## src/rtl/counter_sequencer.sv

```systemverilog
// counter_sequencer: two-port round-robin command sequencer for an 8-bit
// up/down/load counter. It accepts load / count-up-N / count-down-N commands
// from requesters A and B. Between commands it makes the counter reload its
// own value, and it reports the resulting count with a one-cycle done pulse.
module counter_sequencer #(
    parameter int WIDTH = 8
) (
    input  logic             clk,
    input  logic             rst,
    input  logic             a_valid,
    output logic             a_ready,
    input  logic [1:0]       a_op,
    input  logic [WIDTH-1:0] a_arg,
    input  logic             b_valid,
    output logic             b_ready,
    input  logic [1:0]       b_op,
    input  logic [WIDTH-1:0] b_arg,
    output logic [1:0]       cnt_up_down,
    output logic [WIDTH-1:0] cnt_start_value,
    input  logic [WIDTH-1:0] cnt_value,
    output logic             busy,
    output logic             done,
    output logic [WIDTH-1:0] done_value,
    output logic             done_id
);

    typedef enum logic [1:0] {
        S_IDLE = 2'd0,
        S_EXEC = 2'd1,
        S_DONE = 2'd2
    } state_t;

    localparam logic [1:0] OP_LOAD = 2'b00;
    localparam logic [1:0] OP_UP   = 2'b01;
    localparam logic [1:0] OP_DOWN = 2'b10;
    localparam logic [1:0] OP_RSV  = 2'b11;

    localparam logic [1:0] UD_DOWN = 2'b00;
    localparam logic [1:0] UD_UP   = 2'b01;
    localparam logic [1:0] UD_LOAD = 2'b10;

    localparam logic [WIDTH-1:0] ONE = {{(WIDTH-1){1'b0}}, 1'b1};

    state_t           state_q;
    logic [1:0]       op_r_q;
    logic [WIDTH-1:0] arg_r_q;
    logic             id_r_q;
    logic [WIDTH-1:0] steps_left_q;
    logic             last_grant_q;
    logic             busy_q;
    logic             done_q;
    logic [WIDTH-1:0] done_value_q;
    logic             done_id_q;

    logic             grant_a;
    logic             grant_b;
    logic [1:0]       sel_op;
    logic [WIDTH-1:0] sel_arg;
    logic             skip_exec;

    // Round-robin grant: only in IDLE and never while reset is asserted.
    always_comb begin
        grant_a = 1'b0;
        grant_b = 1'b0;
        if (!rst && state_q == S_IDLE) begin
            if (a_valid && b_valid) begin
                if (last_grant_q) begin
                    grant_a = 1'b1;
                end else begin
                    grant_b = 1'b1;
                end
            end else if (a_valid) begin
                grant_a = 1'b1;
            end else if (b_valid) begin
                grant_b = 1'b1;
            end else begin
                grant_a = 1'b0;
                grant_b = 1'b0;
            end
        end else begin
            grant_a = 1'b0;
            grant_b = 1'b0;
        end
    end

    // Select the granted command. Reserved ops and zero-step counts skip EXEC.
    always_comb begin
        sel_op    = a_op;
        sel_arg   = a_arg;
        skip_exec = 1'b0;
        if (grant_b) begin
            sel_op  = b_op;
            sel_arg = b_arg;
        end else begin
            sel_op  = a_op;
            sel_arg = a_arg;
        end
        if (sel_op == OP_RSV) begin
            skip_exec = 1'b1;
        end else if (sel_op != OP_LOAD && sel_arg == {WIDTH{1'b0}}) begin
            skip_exec = 1'b1;
        end else begin
            skip_exec = 1'b0;
        end
    end

    // Counter drive. Outside EXEC the counter reloads its own registered value,
    // which is how it holds.
    always_comb begin
        cnt_up_down     = UD_LOAD;
        cnt_start_value = cnt_value;
        if (!rst && state_q == S_EXEC) begin
            case (op_r_q)
                OP_LOAD: cnt_start_value = arg_r_q;
                OP_UP:   cnt_up_down     = UD_UP;
                OP_DOWN: cnt_up_down     = UD_DOWN;
                default: cnt_up_down     = UD_LOAD;
            endcase
        end else begin
            cnt_up_down     = UD_LOAD;
            cnt_start_value = cnt_value;
        end
    end

    assign a_ready    = grant_a;
    assign b_ready    = grant_b;
    assign busy       = busy_q;
    assign done       = done_q;
    assign done_id    = done_id_q;
    // Show the live count during DONE. Otherwise hold the value captured then.
    assign done_value = done_q ? cnt_value : done_value_q;

    // Sequencer FSM with registered status outputs.
    always_ff @(posedge clk) begin
        if (rst) begin
            state_q      <= S_IDLE;
            op_r_q       <= 2'b00;
            arg_r_q      <= {WIDTH{1'b0}};
            id_r_q       <= 1'b0;
            steps_left_q <= {WIDTH{1'b0}};
            last_grant_q <= 1'b1;
            busy_q       <= 1'b0;
            done_q       <= 1'b0;
            done_value_q <= {WIDTH{1'b0}};
            done_id_q    <= 1'b0;
        end else begin
            case (state_q)
                S_IDLE: begin
                    if (grant_a || grant_b) begin
                        op_r_q       <= sel_op;
                        arg_r_q      <= sel_arg;
                        id_r_q       <= grant_b;
                        steps_left_q <= sel_arg;
                        last_grant_q <= grant_b;
                        busy_q       <= 1'b1;
                        if (skip_exec) begin
                            state_q   <= S_DONE;
                            done_q    <= 1'b1;
                            done_id_q <= grant_b;
                        end else begin
                            state_q <= S_EXEC;
                        end
                    end else begin
                        busy_q <= 1'b0;
                        done_q <= 1'b0;
                    end
                end
                S_EXEC: begin
                    steps_left_q <= steps_left_q - ONE;
                    if (op_r_q == OP_LOAD || op_r_q == OP_RSV || steps_left_q <= ONE) begin
                        state_q   <= S_DONE;
                        done_q    <= 1'b1;
                        done_id_q <= id_r_q;
                    end else begin
                        state_q <= S_EXEC;
                    end
                end
                S_DONE: begin
                    state_q      <= S_IDLE;
                    busy_q       <= 1'b0;
                    done_q       <= 1'b0;
                    done_value_q <= cnt_value;
                end
                default: begin
                    state_q <= S_IDLE;
                    busy_q  <= 1'b0;
                    done_q  <= 1'b0;
                end
            endcase
        end
    end

endmodule

```

## config.mk

```make
export PLATFORM = asap7
export DESIGN_NAME = counter_sequencer
export DESIGN_NICKNAME = d
export VERILOG_FILES = /design/src/rtl/counter_sequencer.sv
export SDC_FILE = /design/constraint.sdc
export NUM_CORES = 1
export LEC_CHECK = 0
export BUFFER_PORTS_ARGS = -buffer_cell BUFx2_ASAP7_75t_R
export CAP_MARGIN = 0
export CORE_AREA = 1 1 7.7 11.2
export CORNER = BC
export CTS_BUF_LIST = BUFx8_ASAP7_75t_R BUFx16f_ASAP7_75t_R
export DETAILED_ROUTE_END_ITERATION = 10
export DIE_AREA = 0 0 8.7 12.2
export PLACE_DENSITY = 0.72
export SETUP_SLACK_MARGIN = 10.0
export SYNTH_ARGS = -nofsm -noshare
export SYNTH_HDL_FRONTEND = slang
export SYNTH_SLANG_ARGS = --single-unit
export TNS_END_PERCENT = 50
```

## constraint.sdc

```tcl
# times in ps, capacitances in fF
create_clock -name clk -period 570 [get_ports clk]
set_input_delay 114 -clock clk [delete_from_list [all_inputs] [get_ports clk]]
set_output_delay 114 -clock clk [all_outputs]
set_load 1 [all_outputs]
```

== Word-level counts from Yosys, hierarchy flattened ==
Index checks and enable logic that the tools add are counted.

* $add $sub $neg: 1
* $lt $le $gt $ge: 1
* Eq/ne operators: 10
* Muxes and demuxes: 34
* Reduce and logical (&&, ||, !) cells: 17

{| class="wikitable"
|+ Operators by type and width
! operator !! number
|-
| $mux W8 || 5
|-
| $mux W1 || 18
|-
| $pmux W8 S2 || 1
|-
| $mux W2 || 5
|-
| $eq A2 B2 Y1 const B || 4
|-
| $le A8 B1 Y1 const B || 1
|-
| $logic_not A8 Y1 || 1
|-
| $pmux W2 S2 || 2
|-
| $sub A8 B1 Y8 const B || 1
|-
| $pmux W1 S2 || 3
|-
| $reduce_and A2 Y1 || 3
|-
| $eq A2 B1 Y1 const B || 2
|-
| $logic_and A1 B1 Y1 || 4
|-
| $logic_not A2 Y1 || 2
|-
| $ne A2 B1 Y1 const B || 2
|-
| $reduce_and A4 Y1 || 1
|-
| $reduce_bool A2 Y1 || 2
|-
| $logic_or A1 B1 Y1 || 3
|-
| $ne A3 B3 Y1 const B || 1
|-
| $ne A2 B2 Y1 const B || 1
|-
| $logic_not A1 Y1 || 1
|}

* Bits in registers: 33
* Word-level logic and storage cells: 73

== Depth between registers and ports, before layout ==
Gate-level depths: netlist of run 1.

* Depth in word-level cells: 12
* Mapped depth: 9
* Gate-level depth less buffers: 7

== Worst setup path before layout of run 1 ==
OpenSTA, ideal clock, no wires.

* Path kind: input port to output port
* Start point: in rst
* End point: out cnt_start_value[5]
* Data arrival time: 208.1 ps
* Required time: 456.0 ps
* Slack: 247.9 ps
* Stages on the path: 5
* Cells stage by stage: OR4x1 > BUFx2 > BUFx2 > NOR2x1 > AO21x1

* Cells in the longest elaborated chain, start to end: 3

{| class="wikitable"
|+ RTL lines
! what !! line !! source
|-
| start: declaration || 9 || <nowiki>input logic rst,</nowiki>
|-
| $logic_not A1 Y1 || 112 || <nowiki>if (!rst && state_q == S_EXEC) begin</nowiki>
|-
| $logic_and A1 B1 Y1 || 112 ||
|-
| $mux W8 || 112 ||
|-
| end: declaration || 19 || <nowiki>output logic [WIDTH-1:0] cnt_start_value,</nowiki>
|}

No other way between the ends.

== Final worst setup path of run 1 ==
* Start point: reg state_q[0]
* End point: out cnt_start_value[7]

* Cells in the longest elaborated chain, start to end: 3

{| class="wikitable"
|+ RTL lines
! what !! line !! source
|-
| start: declaration || 44 || <nowiki>state_t state_q;</nowiki>
|-
| start signal: assignment || 136 || <nowiki>state_q <= S_IDLE;</nowiki>
|-
| start signal: assignment || 157 || <nowiki>state_q <= S_DONE;</nowiki>
|-
| start signal: assignment || 161 || <nowiki>state_q <= S_EXEC;</nowiki>
|-
| $eq A2 B1 Y1 || 112 ||
|-
| $logic_and A1 B1 Y1 || 112 ||
|-
| $mux W8 || 112 ||
|}

No other way between the ends.

==> metrics.yaml, run 1 <==
status: "finished, final reports clean"
diodes: 0
cp_max_fo: 16
postRouteAntennaNets: 0
crit_path_end_kind: "output pin"
grt_max_degree: 27
cts_tree: "built"
relSlewSlack_pct: 55.50
grt_pass1_vias: 2236
routedWlPerCell_um: 1.751
synth_warnings: 1
num_vias: 2249
dp_hpwl_um: 478.6
slew_violations: 0
hold_viol_final: 0
cts_buffers: 5
place_area_um2: 33.78
die_w_um: 8.700
slowest_stage: "OR4x1"
fin_crit_sh_pct: 68.16
syn_nets: 268
syn_area_per_cell_um2: 0.1226
p_leak_nw: 20.74
num_rows: 37
nNetsFinal: 314
drtPass1Iterations: 4
critPathMaxStageDelay_ps: 62
area_delta_synth_final_pct: 21.16
crit_required_ps: 456
yosysUniqueCellTypes: 30
routed_wirelength_um: 625
die_h_um: 12.20
track_usage_pct: 7.377
ios: 55
initial_utilization_pct: 43.62
worst_slew_pin_slew_ps: 142.4
yosysSeqAreaShare_pct: 33.25
setup_violations: 0
cts_hold_buf: 0
cp-start-kind: "flip-flop"
cts_resized: 0
power_density_nw_per_um2: 9168
synthCells: 236
finalClockSkew_ps: 1.254
port_buffers: 54
drtIter0Drc: 63
cts_sinks: 33
fmax_mhz: 2574
irDropWorstVdd_mv: 1.834
layout-drive-gt1-share_pct: 43.11
core_area_um2: 66.35
stdcell_area_um2: 35.06
clockBufferDepth: 2
nFillCells: 362
ys_seq_elements: 33
rsz0062_at_grt: "false"
grt_pass1_wl_um: 1005
cts-root-buf: "BUFx8"
viasPerCell: 6.300
worst_ep_arrival_time_ps: 274
period_needed_ps: 388.5
clock_latency_ps: 35
htreeDepth: 2
holdCritPathClass: "flip-flop to flip-flop"
cts_setup_buffers: 0
remaining_drc_errors: 0
synth_area_um2: 28.94
gp_congestion: 0.5280
overflow: 0
path_cells: "INVx1 > NAND2x1 > OR4x1 > NOR2x1 > AO21x1 > BUFx2"
setup_tns_ps: 0
crit_type: "flip-flop to output pin"
fp.dieArea_um2: 106.1
clk_pin_slew_ps: 11
drv_cap: 0
-- flip-flops by register name, summed over array words and instances (netlist names) --
register,flops
arg_r_q,8
done_value_q,8
steps_left_q,8
id_r_q,1
last_grant_q,1
busy,1
op_r_q,2
done,1
done_id,1
state_q,2
-- critical path, delay by kind of cell, from the launching register on --
kind / cells / cell delay, ps
simple gates: 3 / 127
flops: 1 / 52
buf+inv: 2 / 36
compound gates: 1 / 18
-- per-stage QoR --
| stage | total power [mW] | hold slack [ps] | worst slack [ps] | instances | utilization, % |
|---|---|---|---|---|---|
| floorplan | 0.2137 | 40.59 | 247.9 | 236 | - |
| global placement | 0.2360 | 42.81 | 200.7 | 349 | 50.91 |
| detailed placement | 0.2363 | 42.93 | 197.8 | 349 | 50.91 |
| CTS | 0.3221 | 43.68 | 182.4 | 357 | 52.85 |
| global route | 0.3306 | 44.75 | 169.6 | 357 | 52.85 |
| finish | 0.3215 | 43.68 | 181.5 | 357 | 52.85 |
-- cells by family (layout without fill, tap and decap cells) --
| logic type | Yosys count | count (layout) | share of synthesized area [%] |
|---|---|---|---|
| XOR/XNOR | 1 | 1 | 0.5542 |
| flip-flops | 33 | 33 | 33.25 |
| buffers and inverters | 29 | 76 | 6.599 |
| AND/OR/NAND/NOR | 92 | 92 | 29.52 |
| AO/OA/AOI/OAI | 81 | 81 | 30.08 |
-- Yosys cell counts --
cell type   n  area, um^2
AND4x1      2      0.2041
OA21x2     16       1.633
OR2x2       2      0.1750
BUFx2      12      0.8748
OAI22x1     1      0.1458
OR3x1       8      0.6998
DFFHQNx1   33       9.623
NAND3x1     1      0.1604
AO21x1     28       2.449
NAND3x2     1      0.2916
AOI211x1    2      0.3499
NAND2x1    29       2.537
AO211x2     1      0.2333
BUFx6f      2      0.2916
OAI21x1     1      0.1166
AND2x2     16       1.400
AOI21x1     5      0.5832
OR5x1       3      0.3499
AND5x1      1      0.1166
NOR2x1     18       1.575
OR4x1       5      0.5103
OA222x2     1      0.1750
INVx4       1     0.08748
INVx1      13      0.5686
XNOR2x2     1      0.1604
BUFx3       1     0.08748
AND3x1      6      0.5249
OA211x2    20       2.333
AO21x2      1      0.1021
AO32x1      5      0.5832
-- placed cells by master, fill, tap and decap left out, types with 2 or more instances in the layout --
master / netlist / final
OR4x1: 5 / 5
DFFHQNx1: 33 / 33
BUFx2: 12 / 54
AO32x1: 5 / 5
INVx1: 13 / 13
AOI211x1: 2 / 2
OA21x2: 16 / 16
AOI21x1: 5 / 5
NAND2x1: 29 / 29
OR2x2: 2 / 2
OR5x1: 3 / 3
AND4x1: 2 / 2
OR3x1: 8 / 8
NOR2x1: 18 / 18
OA211x2: 20 / 20
AND2x2: 16 / 16
AND3x1: 6 / 6
BUFx8: 0 / 7
AO21x1: 28 / 28
-- routing by layer --
layer	wire length [um]	part of all wire, %	global-route usage (%)	up-vias
M7	0	0	0	-
M6	0	0	0	0
M5	32	5.1	3.535	0
M4	46	7.4	2.191	34
M3	331	53	16.14	125
M2	215	34	13.93	1161
M1	-	-	-	929
-- cell type report --
cell class                 instances  area [um^2]  area share, %
clock inverter                     1      0.05832         0.1663
multi-input combinational        174        17.41          49.65
timing repair buffer              54        3.937          11.23
clock buffer                       7        1.225          3.493
tap                               74        2.158          6.154
inverter                          14       0.6561          1.871
sequential                        33        9.623          27.44
-- where the power goes --
group / switching, mW / total, mW / internal (mW)
logic: 0.0528 / 0.112 / 0.0592
clock network: 0.0317 / 0.0875 / 0.0558
registers: 0.0146 / 0.122 / 0.107
-- worst paths after layout --
kind                                 start            endpoint  slack, ps  cells after the start
worst min register to register  arg_r_q[6]          arg_r_q[6]         44                      1
worst max-delay path            state_q[0]  cnt_start_value[7]        182                      6
worst max register to register  state_q[1]     steps_left_q[3]        285                      6
worst min-delay path            arg_r_q[6]          arg_r_q[6]         44                      1
Power figures use the tool's default switching activity.
==> inputs of run 2 (changes only) <==
PLACE_DENSITY = 0.75   (was 0.72)
clock period = 350 ps   (was 570 ps; I/O delays follow)
==> metrics.yaml, run 2 (synthesis results as in run 1) <==
pwr-share-comb_pct: 36.7
power_density_nw_per_um2: 14270
area_delta_synth_final_pct: 20.91
fmax_mhz: 3262
top_regs: "arg_r_q (8), done_value_q (8), steps_left_q (8)"
clockBufferDepth: 2
rsz0062_at_grt: "false"
worst_ep_arrival_time_ps: 237
clock_latency_ps: 35
viasPerCell: 6.421
final_common_cell: "BUFx2"
sw_frac_of_total_pct: 32.15
cts_tree: "built"
cts_sinks: 33
overflow: 0
p_int_mw: 0.3387
power_mw: 0.4993
cts_resized: 0
crit_required_ps: 280
relSlewSlack_pct: 64.94
finalClockSkew_ps: 1.568
holdCritPathClass: "flip-flop to flip-flop"
worst_slew_pin_slew_ps: 112.2
routedWlPerCell_um: 1.682
routed_wirelength_um: 604
core_area_um2: 66.35
clk_pin_slew_ps: 11
drtPass1Iterations: 2
cp_max_fo: 16
setup_violations: 0
nNetsFinal: 316
p_leak_nw: 20.69
grt_pass1_wl_um: 980
net-switching-power_mw: 0.1605
setup_tns_ps: 0
num_vias: 2305
drtIter0Drc: 59
layout_common_cells: "54 x BUFx2, 33 x DFFHQNx1, 29 x NAND2x1"
fp.dieArea_um2: 106.1
cp-start-kind: "flip-flop"
crit_type: "flip-flop to output pin"
cts-root-buf: "BUFx8"
hold_viol_final: 0
dpl_worst_slack_ps: 65.83
die_w_um: 8.700
htreeDepth: 2
diodes: 0
crit_path_end_kind: "output pin"
initial_utilization_pct: 43.62
dp_hpwl_um: 472.7
cts_buffers: 5
postRouteAntennaNets: 0
num_rows: 37
grt_max_degree: 27
track_usage_pct: 7.121
status: "finished, final reports clean"
irDropWorstVdd_mv: 2.861
drv_cap: 0
gp_congestion: 0.5358
cts_setup_buffers: 0
setup_slack_ps: 43.48
p_clk_share_pct: 23.5
remaining_drc_errors: 0
layout-drive-gt1-share_pct: 43.16
period_needed_ps: 306.5
ios: 55
slew_violations: 0
fin_crit_sh_pct: 87.58
port_buffers: 54
grt_pass1_vias: 2161
die_h_um: 12.20
seqPwrFrac_pct: 39.8
cts_hold_buf: 0
## run 2: power by group through the flow
stage          logic (mW)  clock network, mW  registers, mW
2_1_floorplan       0.153                  0          0.195
3_3_place_gp        0.182                  0          0.203
3_5_place_dp        0.183                  0          0.203
4_1_cts             0.184              0.119          0.199
5_1_grt             0.192              0.123          0.200
6_report            0.183              0.117          0.199
## run 2: path summary, 6_finish.rpt
kind / from / slack [ps] / cells past startpoint / to
setup / recovery: state_q[0] / 43 / 6 / cnt_start_value[1]
hold reg to reg: arg_r_q[6] / 43 / 1 / arg_r_q[6]
setup reg to reg: state_q[1] / 103 / 7 / done_id
hold / removal: arg_r_q[6] / 43 / 1 / arg_r_q[6]
## run 2: layer usage
metal | wire (um) | track usage, % | part of all wire (%)
M2 | 222 | 14.12 | 37
M3 | 308 | 14.98 | 51
M4 | 43 | 2.384 | 7.1
M5 | 30 | 3.177 | 5.0
M6 | 0 | 0 | 0
M7 | 0 | 0 | 0
## run 2: per-stage QoR
step,hold WS (ps),std cells,util [%],instance area [um^2]
finish,42.85,359,52.74,34.99
global route,44.28,359,52.74,34.99
CTS,43.06,359,52.74,34.99
detailed placement,43.01,351,51.18,33.96
global placement,42.95,351,51.18,33.96
floorplan,40.59,236,-,28.94
## run 2: critical path, cell delays in order, from the launching register on
cell,delay (ps)
DFFHQNx1,51
INVx1,24
NAND2x1,11
OR4x1,65
NOR2x1,16
AO21x1,14
BUFx2,14
## run 2: layout make-up
type	count	area, um^2
multi-input combinational	174	17.41
timing repair buffer	56	4.112
inverter	14	0.6561
clock buffer	5	0.8748
sequential	33	9.623
fill	379	31.36
tap	74	2.158
clock inverter	3	0.1604
==> inputs of run 3 (changes only) <==
PLACE_DENSITY = 0.83   (was 0.75)
SETUP_SLACK_MARGIN = 50.0   (was 10.0)
==> metrics.yaml, run 3 (synthesis results as in run 1) <==
nFillCells: 351
overflow: 0
die_w_um: 8.700
remaining_drc_errors: 0
cts_sinks: 33
cp_max_fo: 16
min_path_cells: 1
clock_latency_ps: 36
cts-root-buf: "BUFx8"
relSlewSlack_pct: 65.51
postRouteAntennaNets: 0
worst_ep_arrival_time_ps: 221
regToRegSetupSlack_ps: 102
grt_pass1_wl_um: 999
grt_pass1_vias: 2267
fin_crit_sh_pct: 83.03
cts_buffers: 5
clockBufferDepth: 2
drtIter0Drc: 76
multi_input_area_um2: 17.42
holdCritPathClass: "flip-flop to flip-flop"
nNetsFinal: 316
top_regs: "arg_r_q (8), done_value_q (8), steps_left_q (8)"
num_rows: 37
m3_length_um: 313
viasPerCell: 6.659
highest_layer: "M5"
crit_required_ps: 280
diodes: 0
reg2reg_from: "state_q[1]"
port_buffers: 54
routed_wirelength_um: 618
crit_type: "flip-flop to output pin"
track_usage_pct: 7.277
fp.dieArea_um2: 106.1
drtPass1Iterations: 2
slew_violations: 0
hold_viol_final: 0
post-route-util_pct: 52.85
irDropWorstVdd_mv: 2.658
rr_worst_depth: 7
crit_path_end_kind: "output pin"
regArea_um2: 9.623
gp_congestion: 0.5336
routedWlPerCell_um: 1.726
grt_max_degree: 27
clk_pin_slew_ps: 11
die_h_um: 12.20
htreeDepth: 2
setup_slack_ps: 59.41
ios: 55
status: "finished, final reports clean"
dpl_worst_slack_ps: 66.52
reg2reg_to: "done_id"
fmax_mhz: 3441
layout_common_cells: "54 x BUFx2, 33 x DFFHQNx1, 29 x NAND2x1"
setup_violations: 0
final_common_cell: "BUFx2"
finalClockSkew_ps: 1.706
rsz0062_at_grt: "false"
cp-start-kind: "flip-flop"
hp-start: "arg_r_q[6]"
setup_tns_ps: 0
num_vias: 2384
initial_utilization_pct: 43.62
period_needed_ps: 290.6
min_to: "arg_r_q[6]"
core_area_um2: 66.35
area_delta_synth_final_pct: 21.16
layout-drive-gt1-share_pct: 43.31
worst_slew_pin_slew_ps: 110.4
drt-m2-wl_um: 223
m4_wirelength_um: 53
power_density_nw_per_um2: 14510
dp_hpwl_um: 474.8
drv_cap: 0
cts_tree: "built"
p_leak_nw: 20.82
power_mw: 0.5088
run 3: cell count changes in the layout (fill, tap and decap cells not counted), sizes merged:
cell	before	now
BUF	61	62
INV	17	15
run 3: cell type report:
class / count / area share [%]
inverters: 14 / 1.871
clock inverters: 1 / 0.1247
clock buffers: 6 / 2.994
flip-flops and latches: 33 / 27.44
repair buffers: 56 / 11.73
multi-input cells: 174 / 49.69
well taps: 74 / 6.154
run 3: through the flow:
stage | instance area (um^2) | hold slack, ps | cells
floorplan | 28.94 | 40.59 | 236
global placement | 33.96 | 43.03 | 351
detailed placement | 33.96 | 42.86 | 351
CTS | 35.06 | 43.20 | 358
global route | 35.06 | 44.81 | 358
finish | 35.06 | 43.31 | 358
run 3: worst max path at each step:
| stage | slack (ps) | endpoint | start |
|---|---|---|---|
| 2_1_floorplan | 94 | cnt_start_value[5] | state_q[0] |
| 3_3_place_gp | 69 | cnt_start_value[2] | rst |
| 3_5_place_dp | 67 | cnt_start_value[1] | rst |
| 4_1_cts | 61 | cnt_start_value[1] | state_q[0] |
| 5_1_grt | 54 | cnt_start_value[4] | state_q[0] |
| 6_report | 59 | cnt_start_value[2] | state_q[0] |
run 3: timing repair:
| action | CTS | global route |
|---|---|---|
| resized for setup | 1 | 0 |
| setup buffers | 0 | 0 |
| endpoints found under the setup margin | 8 | 0 |
| hold buffers | 0 | 0 |
run 3: critical path, stage by stage (launching register included):
cell and delay [ps]:
DFFHQNx1 52, INVx1 24, NAND2x1 11, OR4x2 55, NOR2x1 13, AO21x1 13, BUFx2 13
run 3: metal layers:
| metal | vias up | GRT usage [%] |
|---|---|---|
| M7 | - | 0 |
| M6 | 0 | 0 |
| M5 | 0 | 3.098 |
| M4 | 29 | 2.499 |
| M3 | 136 | 14.98 |
| M2 | 1287 | 14.90 |
| M1 | 932 | - |
run 3: power breakdown:
part	total [mW]	internal, mW	switching (mW)	leakage [nW]
combinational	0.184	0.0969	0.0867	14.6
clock	0.126	0.0780	0.0483	0.930
sequential	0.199	0.175	0.0240	5.34
total	0.509	0.350	0.159	20.8
